[config.mk]
export PLATFORM = ihp-sg13g2
export DESIGN_NAME = cn_msg_gen
export DESIGN_NICKNAME = d
export VERILOG_FILES = /design/src/rtl/cn_pkg.sv /design/src/rtl/cn_offset_sat.sv /design/src/rtl/cn_msg_gen.sv
export SDC_FILE = /design/constraint.sdc
export NUM_CORES = 1
export LEC_CHECK = 0
export BUFFER_PORTS_ARGS = -buffer_cell sg13g2_buf_1
export CAP_MARGIN = 30
export CORE_AREA = 22 22 124 147
export CTS_CLUSTER_SIZE = 4
export DETAILED_ROUTE_END_ITERATION = 8
export DIE_AREA = 0 0 146 169
export SYNTH_ARGS = -nofsm -noshare
export SYNTH_HDL_FRONTEND = slang
export SYNTH_SLANG_ARGS = --single-unit
[constraint.sdc]
create_clock -name i_clk -period 1.94 [get_ports i_clk]
set_input_delay 0.388 -clock i_clk [delete_from_list [all_inputs] [get_ports i_clk]]
set_output_delay 0.388 -clock i_clk [all_outputs]
set_load 0.02 [all_outputs]
[src/rtl/cn_pkg.sv]
// Shared types and constants for the check-node message generator.
package cn_pkg;

  localparam int unsigned N_VAR  = 10;
  localparam int unsigned MAG_W  = 7;
  localparam int unsigned IDX_W  = 4;
  localparam int unsigned OFFSET = 1;

  typedef logic [MAG_W-1:0] cn_mag_t;
  typedef logic [IDX_W-1:0] cn_idx_t;
  typedef logic [N_VAR-1:0] cn_sign_t;

  typedef struct packed {
    logic    sign;
    cn_mag_t mag;
    cn_idx_t idx;
  } cn_msg_t;

  // FSM encoding
  localparam logic [0:0] CN_IDLE = 1'b0;
  localparam logic [0:0] CN_EMIT = 1'b1;

  localparam cn_idx_t CN_LAST_IDX = IDX_W'(N_VAR - 1);

endpackage

[src/rtl/cn_offset_sat.sv]
// Offset min-sum magnitude correction: subtract OFFSET with a floor at zero.
module cn_offset_sat
  import cn_pkg::*;
(
  input  logic [MAG_W-1:0] raw,
  output logic [MAG_W-1:0] mag_c
);

  // Compare first so small magnitudes clamp to zero instead of wrapping.
  assign mag_c = (raw >= MAG_W'(OFFSET)) ? (raw - MAG_W'(OFFSET)) : '0;

endmodule

[src/rtl/cn_msg_gen.sv]
// Check-node message generator: expands one two-min summary into N_VAR messages.
// Optional macro CN_OVERLAP_EN enables zero-bubble back-to-back summaries.
module cn_msg_gen
  import cn_pkg::*;
(
  input  logic              i_clk,
  input  logic              i_rst_n,
  input  logic              i_valid,
  output logic              o_ready,
  input  logic [MAG_W-1:0]  i_min0,
  input  logic [MAG_W-1:0]  i_min1,
  input  logic [IDX_W-1:0]  i_min0_idx,
  input  logic [N_VAR-1:0]  i_sign,
  output logic              o_valid,
  input  logic              i_ready,
  output logic              o_msg_sign,
  output logic [MAG_W-1:0]  o_msg_mag,
  output logic [IDX_W-1:0]  o_msg_idx,
  output logic              o_last
);

  logic [0:0] state_q, state_d;
  cn_idx_t    cnt_q, cnt_d;
  cn_mag_t    min0_q, min0_d;
  cn_mag_t    min1_q, min1_d;
  cn_idx_t    midx_q, midx_d;
  cn_sign_t   sign_q, sign_d;
  logic       parity_q, parity_d;
  cn_msg_t    msg_q, msg_d;
  logic       last_q, last_d;
  logic       valid_q, valid_d;
  logic       ready_q, ready_d;

  logic       accept_c;
  logic       fire_c;
  logic       at_last_c;

  // Source mux for the next message: fresh summary on load, captured one otherwise
  cn_idx_t    calc_k;
  cn_mag_t    src_min0;
  cn_mag_t    src_min1;
  cn_idx_t    src_idx;
  cn_sign_t   src_sign;
  logic       src_parity;
  cn_mag_t    calc_raw;
  cn_mag_t    calc_mag;
  logic       calc_sign;

  assign at_last_c = (state_q == CN_EMIT) && (cnt_q == CN_LAST_IDX);
  assign fire_c    = valid_q && i_ready;

`ifdef CN_OVERLAP_EN
  assign o_ready   = ready_q || (at_last_c && i_ready);
`else
  assign o_ready   = ready_q;
`endif

  assign accept_c  = i_valid && o_ready;

  always_comb begin
    calc_k     = accept_c ? '0         : cnt_q + IDX_W'(1);
    src_min0   = accept_c ? i_min0     : min0_q;
    src_min1   = accept_c ? i_min1     : min1_q;
    src_idx    = accept_c ? i_min0_idx : midx_q;
    src_sign   = accept_c ? i_sign     : sign_q;
    src_parity = accept_c ? ^i_sign    : parity_q;
    // An out-of-range min0 index never matches k, so every edge gets min0.
    calc_raw   = (calc_k == src_idx) ? src_min1 : src_min0;
  end

  cn_offset_sat u_offset_sat (
    .raw   (calc_raw),
    .mag_c (calc_mag)
  );

  // Suppress negative zero.
  assign calc_sign = (src_parity ^ src_sign[calc_k]) && (calc_mag != '0);

  // Next-state and output-register logic
  always_comb begin
    state_d  = state_q;
    cnt_d    = cnt_q;
    min0_d   = min0_q;
    min1_d   = min1_q;
    midx_d   = midx_q;
    sign_d   = sign_q;
    parity_d = parity_q;
    msg_d    = msg_q;
    last_d   = last_q;
    valid_d  = valid_q;
    ready_d  = ready_q;

    if (accept_c) begin
      min0_d   = i_min0;
      min1_d   = i_min1;
      midx_d   = i_min0_idx;
      sign_d   = i_sign;
      parity_d = ^i_sign;
    end

    case (state_q)
      CN_IDLE: begin
        if (accept_c) begin
          state_d    = CN_EMIT;
          cnt_d      = '0;
          msg_d.sign = calc_sign;
          msg_d.mag  = calc_mag;
          msg_d.idx  = calc_k;
          last_d     = (calc_k == CN_LAST_IDX);
          valid_d    = 1'b1;
          ready_d    = 1'b0;
        end
      end
      CN_EMIT: begin
        if (fire_c) begin
          if (at_last_c && !accept_c) begin
            state_d = CN_IDLE;
            cnt_d   = '0;
            msg_d   = '0;
            last_d  = 1'b0;
            valid_d = 1'b0;
            ready_d = 1'b1;
          end else begin
            cnt_d      = calc_k;
            msg_d.sign = calc_sign;
            msg_d.mag  = calc_mag;
            msg_d.idx  = calc_k;
            last_d     = (calc_k == CN_LAST_IDX);
          end
        end
      end
      default: begin
        state_d = CN_IDLE;
        cnt_d   = '0;
        msg_d   = '0;
        last_d  = 1'b0;
        valid_d = 1'b0;
        ready_d = 1'b1;
      end
    endcase
  end

  always_ff @(posedge i_clk or negedge i_rst_n) begin
    if (!i_rst_n) begin
      state_q  <= CN_IDLE;
      cnt_q    <= '0;
      min0_q   <= '0;
      min1_q   <= '0;
      midx_q   <= '0;
      sign_q   <= '0;
      parity_q <= 1'b0;
      msg_q    <= '0;
      last_q   <= 1'b0;
      valid_q  <= 1'b0;
      ready_q  <= 1'b1;
    end else begin
      state_q  <= state_d;
      cnt_q    <= cnt_d;
      min0_q   <= min0_d;
      min1_q   <= min1_d;
      midx_q   <= midx_d;
      sign_q   <= sign_d;
      parity_q <= parity_d;
      msg_q    <= msg_d;
      last_q   <= last_d;
      valid_q  <= valid_d;
      ready_q  <= ready_d;
    end
  end

  assign o_valid    = valid_q;
  assign o_msg_sign = msg_q.sign;
  assign o_msg_mag  = msg_q.mag;
  assign o_msg_idx  = msg_q.idx;
  assign o_last     = last_q;

endmodule

==> results by group, run 1 <==
Yosys
  – Synth area leader: dfrbpq_1
  – Largest family of logic cells by synthesized area: multiplexers
  – Register bit total from synthesis: 49
  – Simple-gate portion of the synthesized area: ~14%
  – Xor and xnor area share after synthesis: 4.84%
  – Synthesized cell area: between 4000 and 5000 µm²
  – Most numerous cell in the Yosys netlist: dfrbpq_1
  – Synthesized netlist cell count: approximately 260
  – Seq/Total Area, Yosys: 50.0%
  – Complex-gate fraction of the synthesized area: 9.44%
  – Post-synthesis mux area share: 16.7%
  – Synth warnings: 1
  – Main area contributors after synthesis: dfrbpq_1 50%, mux2_1 15%, nand2_1 4.2%
  – Yosys top cell area share: 50.0%
  – Post-synth top cells: 49 x dfrbpq_1, 41 x mux2_1, 28 x nand2_1
  – Avg Cell Area, Syn: around 19 µm²
  – Synth Net Count: between 200 and 300
  – Ys flop type: dfrbpq_1
  – Distinct cells, synth: 29

GRT
  – Metal2 usage: 12.5%
  – Number of global-route vias before repair: 2,112
  – Initial antenna violation count: 0
  – Top Usage Layer GRT: Metal2
  – Metal4 Use GR: 0%
  – GRT Metal3 Usage: under 10%
  – Total congestion overflow: 0
  – First-pass GRT wire length: 13,700 µm
  – Gr usage total: under 10%
  – Pin count of the biggest net entering global routing: 9

Detailed routing
  – WL final: 8690 µm
  – Vias per cell: 6.01
  – Antenna Nets Post-Route: 0
  – Wire length per cell: 26.5 µm
  – Initial DRC count: 50
  – Routed via count: 1,970
  – DRC Markers: 0
  – Drt pass-1 iters: 4

Pwr
  – Clk network pwr share: 10.1%
  – Sw power: 1.14 mW
  – Net Sw Frac: 28.0%
  – PnR Total Power: 4.07 mW
  – Maximum VDD drop: between 9 and 10 mV
  – Reg power frac: 54.1%
  – Gate power share: 35.9%
  – Internal power: roughly 2.9 mW
  – P per Cell Area: roughly 770 nW/µm²
  – Pleak: approximately 460 nW

Clock tree
  – Worst-path clk slew: 0.05 ns
  – Worst-Skew Late Latency: 0.23 ns
  – Clock Path Buffers: 2
  – Hold-fix buffers, CTS: 0
  – CTS tree: built
  – Resized cells post-CTS: 0
  – Postcts setup bufs: 0
  – Num Clock Sinks: 49
  – CTS Buf Count: 9
  – Clock Root Buffer: buf_4
  – H-tree depth: 3

Die
  – TAP cells: 0
  – IO Pins: 47
  – Placeable core area: about 12,000 µm²
  – Die width: between 100 and 150 µm
  – Cell Rows: 32
  – Die Span Y: 169 µm
  – Die ar.: 24,700 µm²
  – Starting Density: 39.0%

Setup path
  – Req. time, crit path: about 2 ns
  – Crit Reg-Reg Startpoint: cnt_q[2]$_DFFE_PN0P_
  – CP Class: reg -> reg
  – Setup slack, reg-to-reg: roughly 0.29 ns
  – Buf/Inv on CP: 1
  – Critical path arrival: between 1.5 and 2 ns
  – Critical-path cell list: nand3_1 > xnor2_1 > nand3b_1 > a221oi_1 > buf_1 > mux2_1 > o21ai_1
  – CP Launch Type: flip-flop
  – CP endpoint kind: flip-flop
  – Crit path depth: 7
  – Delay-heaviest family, CP: simple AND/OR/NAND/NOR gates
  – Reg2reg end: o_msg_mag[0]$_DFFE_PN0P_
  – Critical-path top delay cell: dfrbpq_1
  – Max incr delay on CP: 0.32 ns
  – Crit Path Max Fanout: 8
  – FF-to-FF path depth: 7

Layout
  – Number of diodes: 0
  – P&R area growth vs syn: 10.8%
  – Post-layout instance area: 5320 µm²
  – Nets@finish: around 360
  – Fraction of layout cells with a size suffix above 1: 3.66%
  – Final core utilization: 43.2%

Worst hold path
  – Worst min path class: reg -> reg
  – Hold Path End: o_msg_mag[1]$_DFFE_PN0P_
  – Worst hold path stage count: 2
  – Hold_sp: o_msg_mag[1]$_DFFE_PN0P_

Placement
  – Pre-CTS setup slack: 0.155 ns
  – Final HPWL DP: 7090 µm
  – PortBufs: 46
  – DP Area: 5150 µm²
  – Global placer's final weighted congestion: 0.518

Timing
  – Setup TNS: 0 ns
  – Final worst path period share: a little under nine tenths
  – Final setup vio count: 0
  – Fmax: 605 MHz
  – Max-fanout violation count: 0
  – Rel. slew slack: roughly 89%
  – Fin. Hold Viols: 0
  – Final min period: 1.65 ns
  – Clk_skew: about 0.0056 ns
  – Unrepaired setup endpoints after global routing: no
  – Worst slew pin tran: about 0.27 ns
  – Setup ws final: 0.286 ns
  – Max-slew violation count: 0

Flow run
  – Max-Cap Viols: 0

Status
  – Status: complete, no violations
==> final cells by class <==
class,instances,area (µm²)
inverter,10,54.4
multi-input combinational,184,2180
sequential,49,2400
clock buffer,9,131
clock inverter,7,38.1
timing repair buffer,69,517
fill,760,6990
==> cell families after synthesis <==
family          Yosys count
flops                    49
buf+inv                  22
xor+xnor                 16
compound gates           43
mux                      43
simple gates             82
==> worst reg2reg max path, stage by stage, from the launching register on <==
cell      delay, ns
dfrbpq_1       0.32
nand3_1        0.18
xnor2_1        0.18
nand3b_1       0.17
a221oi_1       0.21
buf_1          0.19
mux2_1         0.20
o21ai_1        0.08
==> power by group through the flow <==
stage | Clock, mW | Sequential (mW) | Combinational, mW
after floorplan | 0 | 2.23 | 1.13
after global placement | 0 | 2.22 | 1.45
after detailed placement | 0 | 2.23 | 1.47
after CTS | 0.425 | 2.21 | 1.48
after global routing | 0.459 | 2.24 | 1.61
final | 0.409 | 2.20 | 1.46
==> metal layers <==
layer   share of wire, %  vias up  routed length [µm]
Metal2                53      887                4640
Metal4               1.6        0                 142
Metal3                45       24                3910
Metal1                 -     1059                   -
Metal5                 0        -                   0
==> cells in the final DEF, fill, tap and decap left out <==
master     n
inv_1     17
nor3_1     7
nand3b_1   6
mux2_2     1
mux2_1    41
mux4_1     1
nand2_1   28
dfrbpq_1  49
a22oi_1    3
or2_1      2
nand2b_1   5
a221oi_1   4
buf_8      1
nand3_1    5
or3_1      1
nor2b_2    1
nor2_1    18
buf_4      9
buf_1     68
xnor2_1   13
and4_1     1
a21o_1    10
a21oi_1    6
o21ai_1   20
and2_1     3
xor2_1     3
nor2b_1    5
==> flip-flops by register name, indices dropped and copies added, names as in the netlist <==
| register | count |
|---|---|
| midx_q | 4 |
| o_ready | 1 |
| sign_q | 10 |
| o_msg_idx | 4 |
| parity_q | 1 |
| o_msg_mag | 7 |
| cnt_q | 4 |
| o_last | 1 |
| o_valid | 1 |
| min0_q | 7 |
| state_q | 1 |
| o_msg_sign | 1 |
| min1_q | 7 |
==> metrics by stage <==
step                      hold WS [ns]  cells
final                            0.286    328
after global routing             0.297    328
after CTS                        0.288    328
after detailed placement         0.275    312
after global placement           0.274    312
after floorplan                  0.277    255
==> worst max-delay path by stage <==
| stage | from | slack [ns] | endpoint |
|---|---|---|---|
| 2_1_floorplan | i_valid | 0.46 | o_msg_sign$_DFFE_PN0P_ |
| 3_3_place_gp | i_valid | 0.21 | o_msg_mag[2]$_DFFE_PN0P_ |
| 3_5_place_dp | i_valid | 0.15 | o_msg_mag[0]$_DFFE_PN0P_ |
| 4_1_cts | cnt_q[2]$_DFFE_PN0P_ | 0.29 | o_msg_mag[0]$_DFFE_PN0P_ |
| 5_1_grt | cnt_q[2]$_DFFE_PN0P_ | 0.18 | o_msg_sign$_DFFE_PN0P_ |
| 6_report | cnt_q[2]$_DFFE_PN0P_ | 0.29 | o_msg_mag[0]$_DFFE_PN0P_ |
Note: power is estimated with default switching activity, not from simulation.
==> inputs of run 2 (changes only) <==
- CORE_AREA: 22 22 124 147 -> 22 22 154 118
- DIE_AREA: 0 0 146 169 -> 0 0 176 140
- clock period: 1.94 -> 1.5 ns (I/O delays scaled with it)
==> results by group, run 2 (same netlist as run 1, synthesis figures left out) <==
Flow run
  – Max-Cap Viols: 0 (unchanged)

Pwr
  – Sw power: 1.59 mW (was 1.14 mW)
  – Internal power: 4.03 mW (was 2.93 mW)
  – Maximum VDD drop: 11.0 mV (was 9.60 mV)
  – Gate power share: 40.3% (was 35.9%)
  – Reg power frac: 50.2% (was 54.1%)
  – Net Sw Frac: 28.2% (was 28.0%)
  – Pleak: 442 nW (was 458 nW)
  – P per Cell Area: 969 nW/µm² (was 765 nW/µm²)
  – Clk network pwr share: 9.5% (was 10.1%)

Timing
  – Unrepaired setup endpoints after global routing: yes (was no)
  – Setup ws final: 0.0459 ns (was 0.286 ns)
  – Hold slack final: 0.240 ns (was 0.286 ns)
  – Final setup vio count: 0 (unchanged)
  – Fin. Hold Viols: 0 (unchanged)
  – Clk_skew: 0.00609 ns (was 0.00564 ns)
  – Final worst path period share: 96.9% (was 85.2%)
  – Max-fanout violation count: 0 (unchanged)
  – Rel. slew slack: 90.4% (was 89.3%)
  – Max-slew violation count: 0 (unchanged)
  – Final min period: 1.45 ns (was 1.65 ns)
  – Fmax: 688 MHz (was 605 MHz)
  – Worst slew pin tran: 0.240 ns (was 0.267 ns)

GRT
  – Pin count of the biggest net entering global routing: 9 (unchanged)
  – First-pass GRT wire length: 14,800 µm (was 13,700 µm)
  – Gr usage total: 5.39% (was 5.01%)
  – Initial antenna violation count: 0 (unchanged)
  – Number of global-route vias before repair: 2,314 (was 2,112)
  – Total congestion overflow: 0 (unchanged)

Placement
  – Pre-CTS setup slack: -0.183 ns (was 0.155 ns)
  – Final HPWL DP: 7980 µm (was 7090 µm)
  – PortBufs: 46 (unchanged)
  – DP Area: 5540 µm² (was 5150 µm²)
  – Global placer's final weighted congestion: 0.503 (was 0.518)
  – Placed Cells: 358 (was 312)

Clock tree
  – Worst-path clk slew: 0.05 ns (about the same)
  – CTS tree: built (unchanged)
  – Clock Root Buffer: buf_4 (unchanged)
  – Clock Path Buffers: 2 (unchanged)
  – Worst-Skew Late Latency: 0.23 ns (about the same)
  – Num Clock Sinks: 49 (unchanged)
  – CTS Buf Count: 9 (unchanged)
  – H-tree depth: 3 (unchanged)

Setup path
  – CP Launch Type: flip-flop (unchanged)
  – Critical-path top delay cell: a221oi_1 (was dfrbpq_1)
  – Critical-path cell list: buf_2 > nand2_1 > xnor2_1 > nand3_1 > a221oi_1 > buf_8 > buf_1 > mux2_1 > o21ai_1 (was nand3_1 > xnor2_1 > nand3b_1 > a221oi_1 > buf_1 > mux2_1 > o21ai_1)
  – Crit path depth: 9 (was 7)
  – Delay-heaviest family, CP: buffers and inverters (was simple AND/OR/NAND/NOR gates)
  – Max incr delay on CP: 0.22 ns (was 0.32 ns)
  – Setup slack, reg-to-reg: 0.05 ns (was 0.29 ns)
  – FF-to-FF path depth: 9 (was 7)
  – Critical path arrival: 1.56 ns (was 1.76 ns)
  – CP endpoint kind: flip-flop (unchanged)
  – CP Class: reg -> reg (unchanged)
  – Req. time, crit path: 1.61 ns (was 2.05 ns)
  – Crit Path Max Fanout: 7 (was 8)
  – Buf/Inv on CP: 3 (was 1)

Die
  – Starting Density: 38.6% (was 39.0%)
  – TAP cells: 0 (unchanged)
  – Die Span Y: 140 µm (was 169 µm)
  – Die ar.: 24,600 µm² (was 24,700 µm²)
  – Placeable core area: 12,400 µm² (was 12,300 µm²)
  – Cell Rows: 25 (was 32)
  – Die width: 176 µm (was 146 µm)
  – IO Pins: 47 (unchanged)

Layout
  – Filler cell count: 752 (was 760)
  – Commonest cells after routing, fill and taps aside: 100 x buf_1, 46 x dfrbpq_1, 41 x mux2_1 (was 68 x buf_1, 49 x dfrbpq_1, 41 x mux2_1)
  – Number of diodes: 0 (unchanged)
  – Max reg flops: 10 (unchanged)
  – Fin cells: 380 (was 328)
  – Commonest non-fill, non-tap cell in the layout: buf_1 (unchanged)
  – Final core utilization: 46.7% (was 43.2%)
  – Nets@finish: 407 (was 355)
  – Storage element area: 2410 µm² (was 2400 µm²)
  – P&R area growth vs syn: 20.9% (was 10.8%)
  – Post-layout instance area: 5800 µm² (was 5320 µm²)
  – Fraction of layout cells with a size suffix above 1: 9.74% (was 3.66%)
  – Most flops, register: sign_q (unchanged)
  – Area of the multi-input gates: 2190 µm² (was 2180 µm²)

Detailed routing
  – Drt pass-1 iters: 4 (unchanged)
  – WL final: 9780 µm (was 8690 µm)
  – Wire length per cell: 25.7 µm (was 26.5 µm)
  – DRC Markers: 0 (unchanged)
  – Routed via count: 2,149 (was 1,970)
  – Antenna Nets Post-Route: 0 (unchanged)
  – Vias per cell: 5.66 (was 6.01)
  – Initial DRC count: 98 (was 50)

Worst hold path
  – Worst min path class: in -> reg (was reg -> reg)
  – Worst hold path stage count: 3 (was 2)

Status
  – Status: complete, no violations (unchanged)
## run 2: cell count changes in the layout (fill, tap and decap cells not counted)
cell,delta
buf_1,+32
buf_2,+14
buf_4,+4
dfrbpq_1,-3
dfrbpq_2,+3
buf_8,+2
nand2b_1,-2
nand2b_2,+2
## run 2: path summary, 6_finish.rpt
path                                       from                  endpoint
max                        cnt_q[1]$_DFFE_PN0P_  o_msg_mag[2]$_DFFE_PN0P_
min                                   i_sign[8]       sign_q[8]$_DFF_PN0_
max reg2reg                cnt_q[1]$_DFFE_PN0P_  o_msg_mag[2]$_DFFE_PN0P_
min reg2reg                  o_last$_DFFE_PN0P_        o_last$_DFFE_PN0P_
max in group asynchronous               i_rst_n       min0_q[3]$_DFF_PN0_
min in group asynchronous               i_rst_n       min1_q[4]$_DFF_PN0_
## run 2: power groups by stage
stage          registers [mW]  logic, mW  clock network (mW)
2_1_floorplan            2.88       1.46                   0
3_3_place_gp             2.84       2.15                   0
3_5_place_dp             2.85       2.20                   0
4_1_cts                  2.82       2.22               0.553
5_1_grt                  2.87       2.49               0.590
6_report                 2.82       2.26               0.535
## run 2: per-layer routing
metal	global-route usage, %	vias up	wire [µm]
Metal5	0	-	0
Metal4	0.0933	0	147
Metal3	9.70	17	4800
Metal2	12.0	964	4830
Metal1	-	1168	-
## run 2: worst register-to-register path, stage delays in order, from the launching register on
cell and delay, ns:
dfrbpq_2 0.21, buf_2 0.12, nand2_1 0.10, xnor2_1 0.13, nand3_1 0.13, a221oi_1 0.22
buf_8 0.13, buf_1 0.07, mux2_1 0.16, o21ai_1 0.07
## run 2: through the flow
step | setup TNS [ns] | total power, mW
after global routing | -0.117 | 5.94
after CTS | 0 | 5.59
final | 0 | 5.62
after detailed placement | -1.09 | 5.05
after global placement | -0.713 | 5.00
after floorplan | 0 | 4.34
## run 2: area by class of cell
type                       count  share of cell area (%)
clock buffer                   9                    2.25
clock inverter                 7                   0.656
inverter                      10                   0.938
multi-input combinational    184                    37.8
sequential                    49                    41.5
timing repair buffer         121                    16.9
## run 2: what timing repair did
action	in CTS	in global routing
hold buffers	0	0
gates resized for setup	1	11
endpoints found under the setup margin	2	8
hold endpoints to repair	0	0
setup buffers	0	6
pin swaps	0	10
==> inputs of run 3 (changes only) <==
- CORE_AREA: 22 22 154 118 -> 22 22 139 108
- DIE_AREA: 0 0 176 140 -> 0 0 161 130
- PLACE_DENSITY: not set -> 0.76
- clock period: 1.5 -> 1.3 ns (I/O delays scaled with it)
==> results by group, run 3 (same netlist as run 1, synthesis figures left out) <==
Status
  – Status: finished, violations left (was complete, no violations)
  – Failing checks: negative setup slack

Layout
  – Final core utilization: 60.8% (was 46.7%)
  – Number of diodes: 0 (unchanged)
  – Commonest non-fill, non-tap cell in the layout: buf_1 (unchanged)
  – Commonest cells after routing, fill and taps aside: 121 x buf_1, 46 x dfrbpq_1, 40 x mux2_1 (was 100 x buf_1, 46 x dfrbpq_1, 41 x mux2_1)
  – Fraction of layout cells with a size suffix above 1: 7.83% (was 9.74%)
  – Fin cells: 396 (was 380)
  – Nets@finish: 423 (was 407)
  – Most flops, register: sign_q (unchanged)
  – Filler cell count: 510 (was 752)
  – P&R area growth vs syn: 22.9% (was 20.9%)
  – Max reg flops: 10 (unchanged)

Worst hold path
  – Worst hold path stage count: 3 (unchanged)
  – Hold Path End: sign_q[8]$_DFF_PN0_ (unchanged)
  – Hold_sp: i_sign[8] (unchanged)
  – Worst min path class: in -> reg (unchanged)

GRT
  – Initial antenna violation count: 0 (unchanged)
  – Number of global-route vias before repair: 2,396 (was 2,314)
  – Pin count of the biggest net entering global routing: 9 (unchanged)
  – Gr usage total: 6.43% (was 5.39%)
  – First-pass GRT wire length: 15,200 µm (was 14,800 µm)
  – Total congestion overflow: 0 (unchanged)

Detailed routing
  – Wire length per cell: 24.2 µm (was 25.7 µm)
  – Vias per cell: 5.74 (was 5.66)
  – DRC Markers: 0 (unchanged)
  – Drt pass-1 iters: 4 (unchanged)
  – WL final: 9590 µm (was 9780 µm)
  – Antenna Nets Post-Route: 0 (unchanged)
  – Routed via count: 2,272 (was 2,149)
  – Initial DRC count: 110 (was 98)

Timing
  – Final setup vio count: 8 (was 0)
  – Setup ws final: -0.101 ns (was 0.0459 ns)
  – Worst slew pin tran: 0.222 ns (was 0.240 ns)
  – Fin. Hold Viols: 0 (unchanged)
  – Max-slew violation count: 0 (unchanged)
  – Max-fanout violation count: 0 (unchanged)
  – Final min period: 1.40 ns (was 1.45 ns)
  – Rel. slew slack: 91.1% (was 90.4%)
  – Final worst path period share: 108% (was 96.9%)
  – Fmax: 714 MHz (was 688 MHz)
  – Clk_skew: 0.00671 ns (was 0.00609 ns)
  – Unrepaired setup endpoints after global routing: yes (unchanged)

Setup path
  – Setup slack, reg-to-reg: -0.10 ns (was 0.05 ns)
  – CP Class: reg -> reg (unchanged)
  – FF-to-FF path depth: 13 (was 9)
  – CP endpoint kind: flip-flop (unchanged)
  – Crit Path Max Fanout: 3 (was 7)
  – CP Launch Type: flip-flop (unchanged)
  – Max incr delay on CP: 0.21 ns (was 0.22 ns)
  – Critical-path top delay cell: dfrbpq_2 (was a221oi_1)
  – Crit Reg-Reg Startpoint: cnt_q[1]$_DFFE_PN0P_ (unchanged)
  – Critical-path cell list: nand3_1 > buf_1 > buf_1 > buf_1 > buf_1 > buf_1 > buf_1 > nor3_1 > a21oi_1 > nor2_1 > a221oi_1 > xor2_1 > o21ai_1 (was buf_2 > nand2_1 > xnor2_1 > nand3_1 > a221oi_1 > buf_8 > buf_1 > mux2_1 > o21ai_1)
  – Reg2reg end: o_msg_sign$_DFFE_PN0P_ (was o_msg_mag[2]$_DFFE_PN0P_)
  – Req. time, crit path: 1.42 ns (was 1.61 ns)
  – Critical path arrival: 1.52 ns (was 1.56 ns)
  – Crit path top cell by count: buf_1

Clock tree
  – Worst-path clk slew: 0.05 ns (about the same)
  – Num Clock Sinks: 49 (unchanged)
  – Clock Path Buffers: 2 (unchanged)
  – CTS Buf Count: 9 (unchanged)
  – Clock Root Buffer: buf_4 (unchanged)
  – Worst-Skew Late Latency: 0.25 ns (was 0.23 ns)
  – H-tree depth: 3 (unchanged)
  – Hold-fix buffers, CTS: 0 (unchanged)
  – CTS tree: built (unchanged)

Pwr
  – Maximum VDD drop: 9.72 mV (was 11.0 mV)
  – P per Cell Area: 1110 nW/µm² (was 969 nW/µm²)
  – Pleak: 270 nW (was 442 nW)

Placement
  – Final HPWL DP: 7920 µm (was 7980 µm)
  – Global placer's final weighted congestion: 0.512 (was 0.503)
  – PortBufs: 46 (unchanged)
  – Placed Cells: 372 (was 358)

Die
  – Placeable core area: 9700 µm² (was 12,400 µm²)
  – Cell Rows: 22 (was 25)
  – TAP cells: 0 (unchanged)
  – IO Pins: 47 (unchanged)
  – Starting Density: 49.5% (was 38.6%)
  – Die width: 161 µm (was 176 µm)
  – Die Span Y: 130 µm (was 140 µm)
  – Die ar.: 20,900 µm² (was 24,600 µm²)

Flow run
  – Max-Cap Viols: 0 (unchanged)
-- run 3: cell count changes in the layout (fill, tap and decap cells not counted) --
cell / before / now
nand2b_2: 2 / 0
mux2_1: 41 / 40
buf_1: 100 / 121
mux2_2: 1 / 2
buf_2: 14 / 9
nand2b_1: 3 / 5
-- run 3: power by group --
part           total, mW  internal (mW)  switching, mW
Combinational       2.66           1.38           1.28
Clock              0.616          0.271          0.345
Sequential          3.26           3.03          0.235
Total               6.54           4.68           1.86
-- run 3: worst max-delay path by stage --
stage                    startpoint                       end  slack, ns
2_1_floorplan               i_valid    o_msg_sign$_DFFE_PN0P_      -0.05
3_3_place_gp                i_valid  o_msg_mag[6]$_DFFE_PN0P_      -0.16
3_5_place_dp                i_valid  o_msg_mag[1]$_DFFE_PN0P_      -0.22
4_1_cts        cnt_q[0]$_DFFE_PN0P_  o_msg_mag[0]$_DFFE_PN0P_      -0.07
5_1_grt        cnt_q[0]$_DFFE_PN0P_  o_msg_mag[0]$_DFFE_PN0P_      -0.22
6_report       cnt_q[1]$_DFFE_PN0P_    o_msg_sign$_DFFE_PN0P_      -0.10
-- run 3: repair_timing --
item / in CTS / in global routing
setup buffers: 8 / 0
pin swaps: 7 / 1
endpoints found under the setup margin: 8 / 11
gates resized for setup: 4 / 0
-- run 3: per-stage QoR --
| step | hold WS, ns | power, mW | TNS (ns) | setup WS [ns] | area, µm² |
|---|---|---|---|---|---|
| final | 0.191 | 6.54 | -0.588 | -0.101 | 5900 |
| after global routing | 0.177 | 6.89 | -1.58 | -0.220 | 5900 |
| after floorplan | 0.277 | 5.01 | -0.123 | -0.0456 | 4800 |
| after global placement | 0.268 | 5.79 | -1.37 | -0.164 | 5650 |
| after CTS | 0.181 | 6.54 | -0.376 | -0.0688 | 5900 |
| after detailed placement | 0.275 | 5.87 | -1.64 | -0.225 | 5650 |
-- run 3: metal layers --
layer | global-route usage [%] | up-vias | part of all wire, % | routed length, µm
Metal2 | 15.8 | 1018 | 51 | 4870
Metal3 | 10.5 | 55 | 47 | 4480
Metal4 | 0 | 0 | 2.5 | 237
Metal1 | - | 1199 | - | -
Metal5 | 0 | - | 0 | 0
-- run 3: worst max-delay path: cells and delay by family, from the launching register on --
family	cells	cell delay [ns]
compound gates	3	0.24
xor+xnor	1	0.13
simple gates	3	0.29
buf+inv	6	0.41
flops	1	0.21
-- run 3: layout make-up --
type                            count  area, µm²  area share [%]
Inverter                           10       54.4           0.922
Clock buffer                        9        131            2.21
Sequential cell                    49       2410            40.8
Multi-Input combinational cell    184       2180            37.0
Timing Repair Buffer              137       1090            18.4
Clock inverter                      7       38.1           0.646
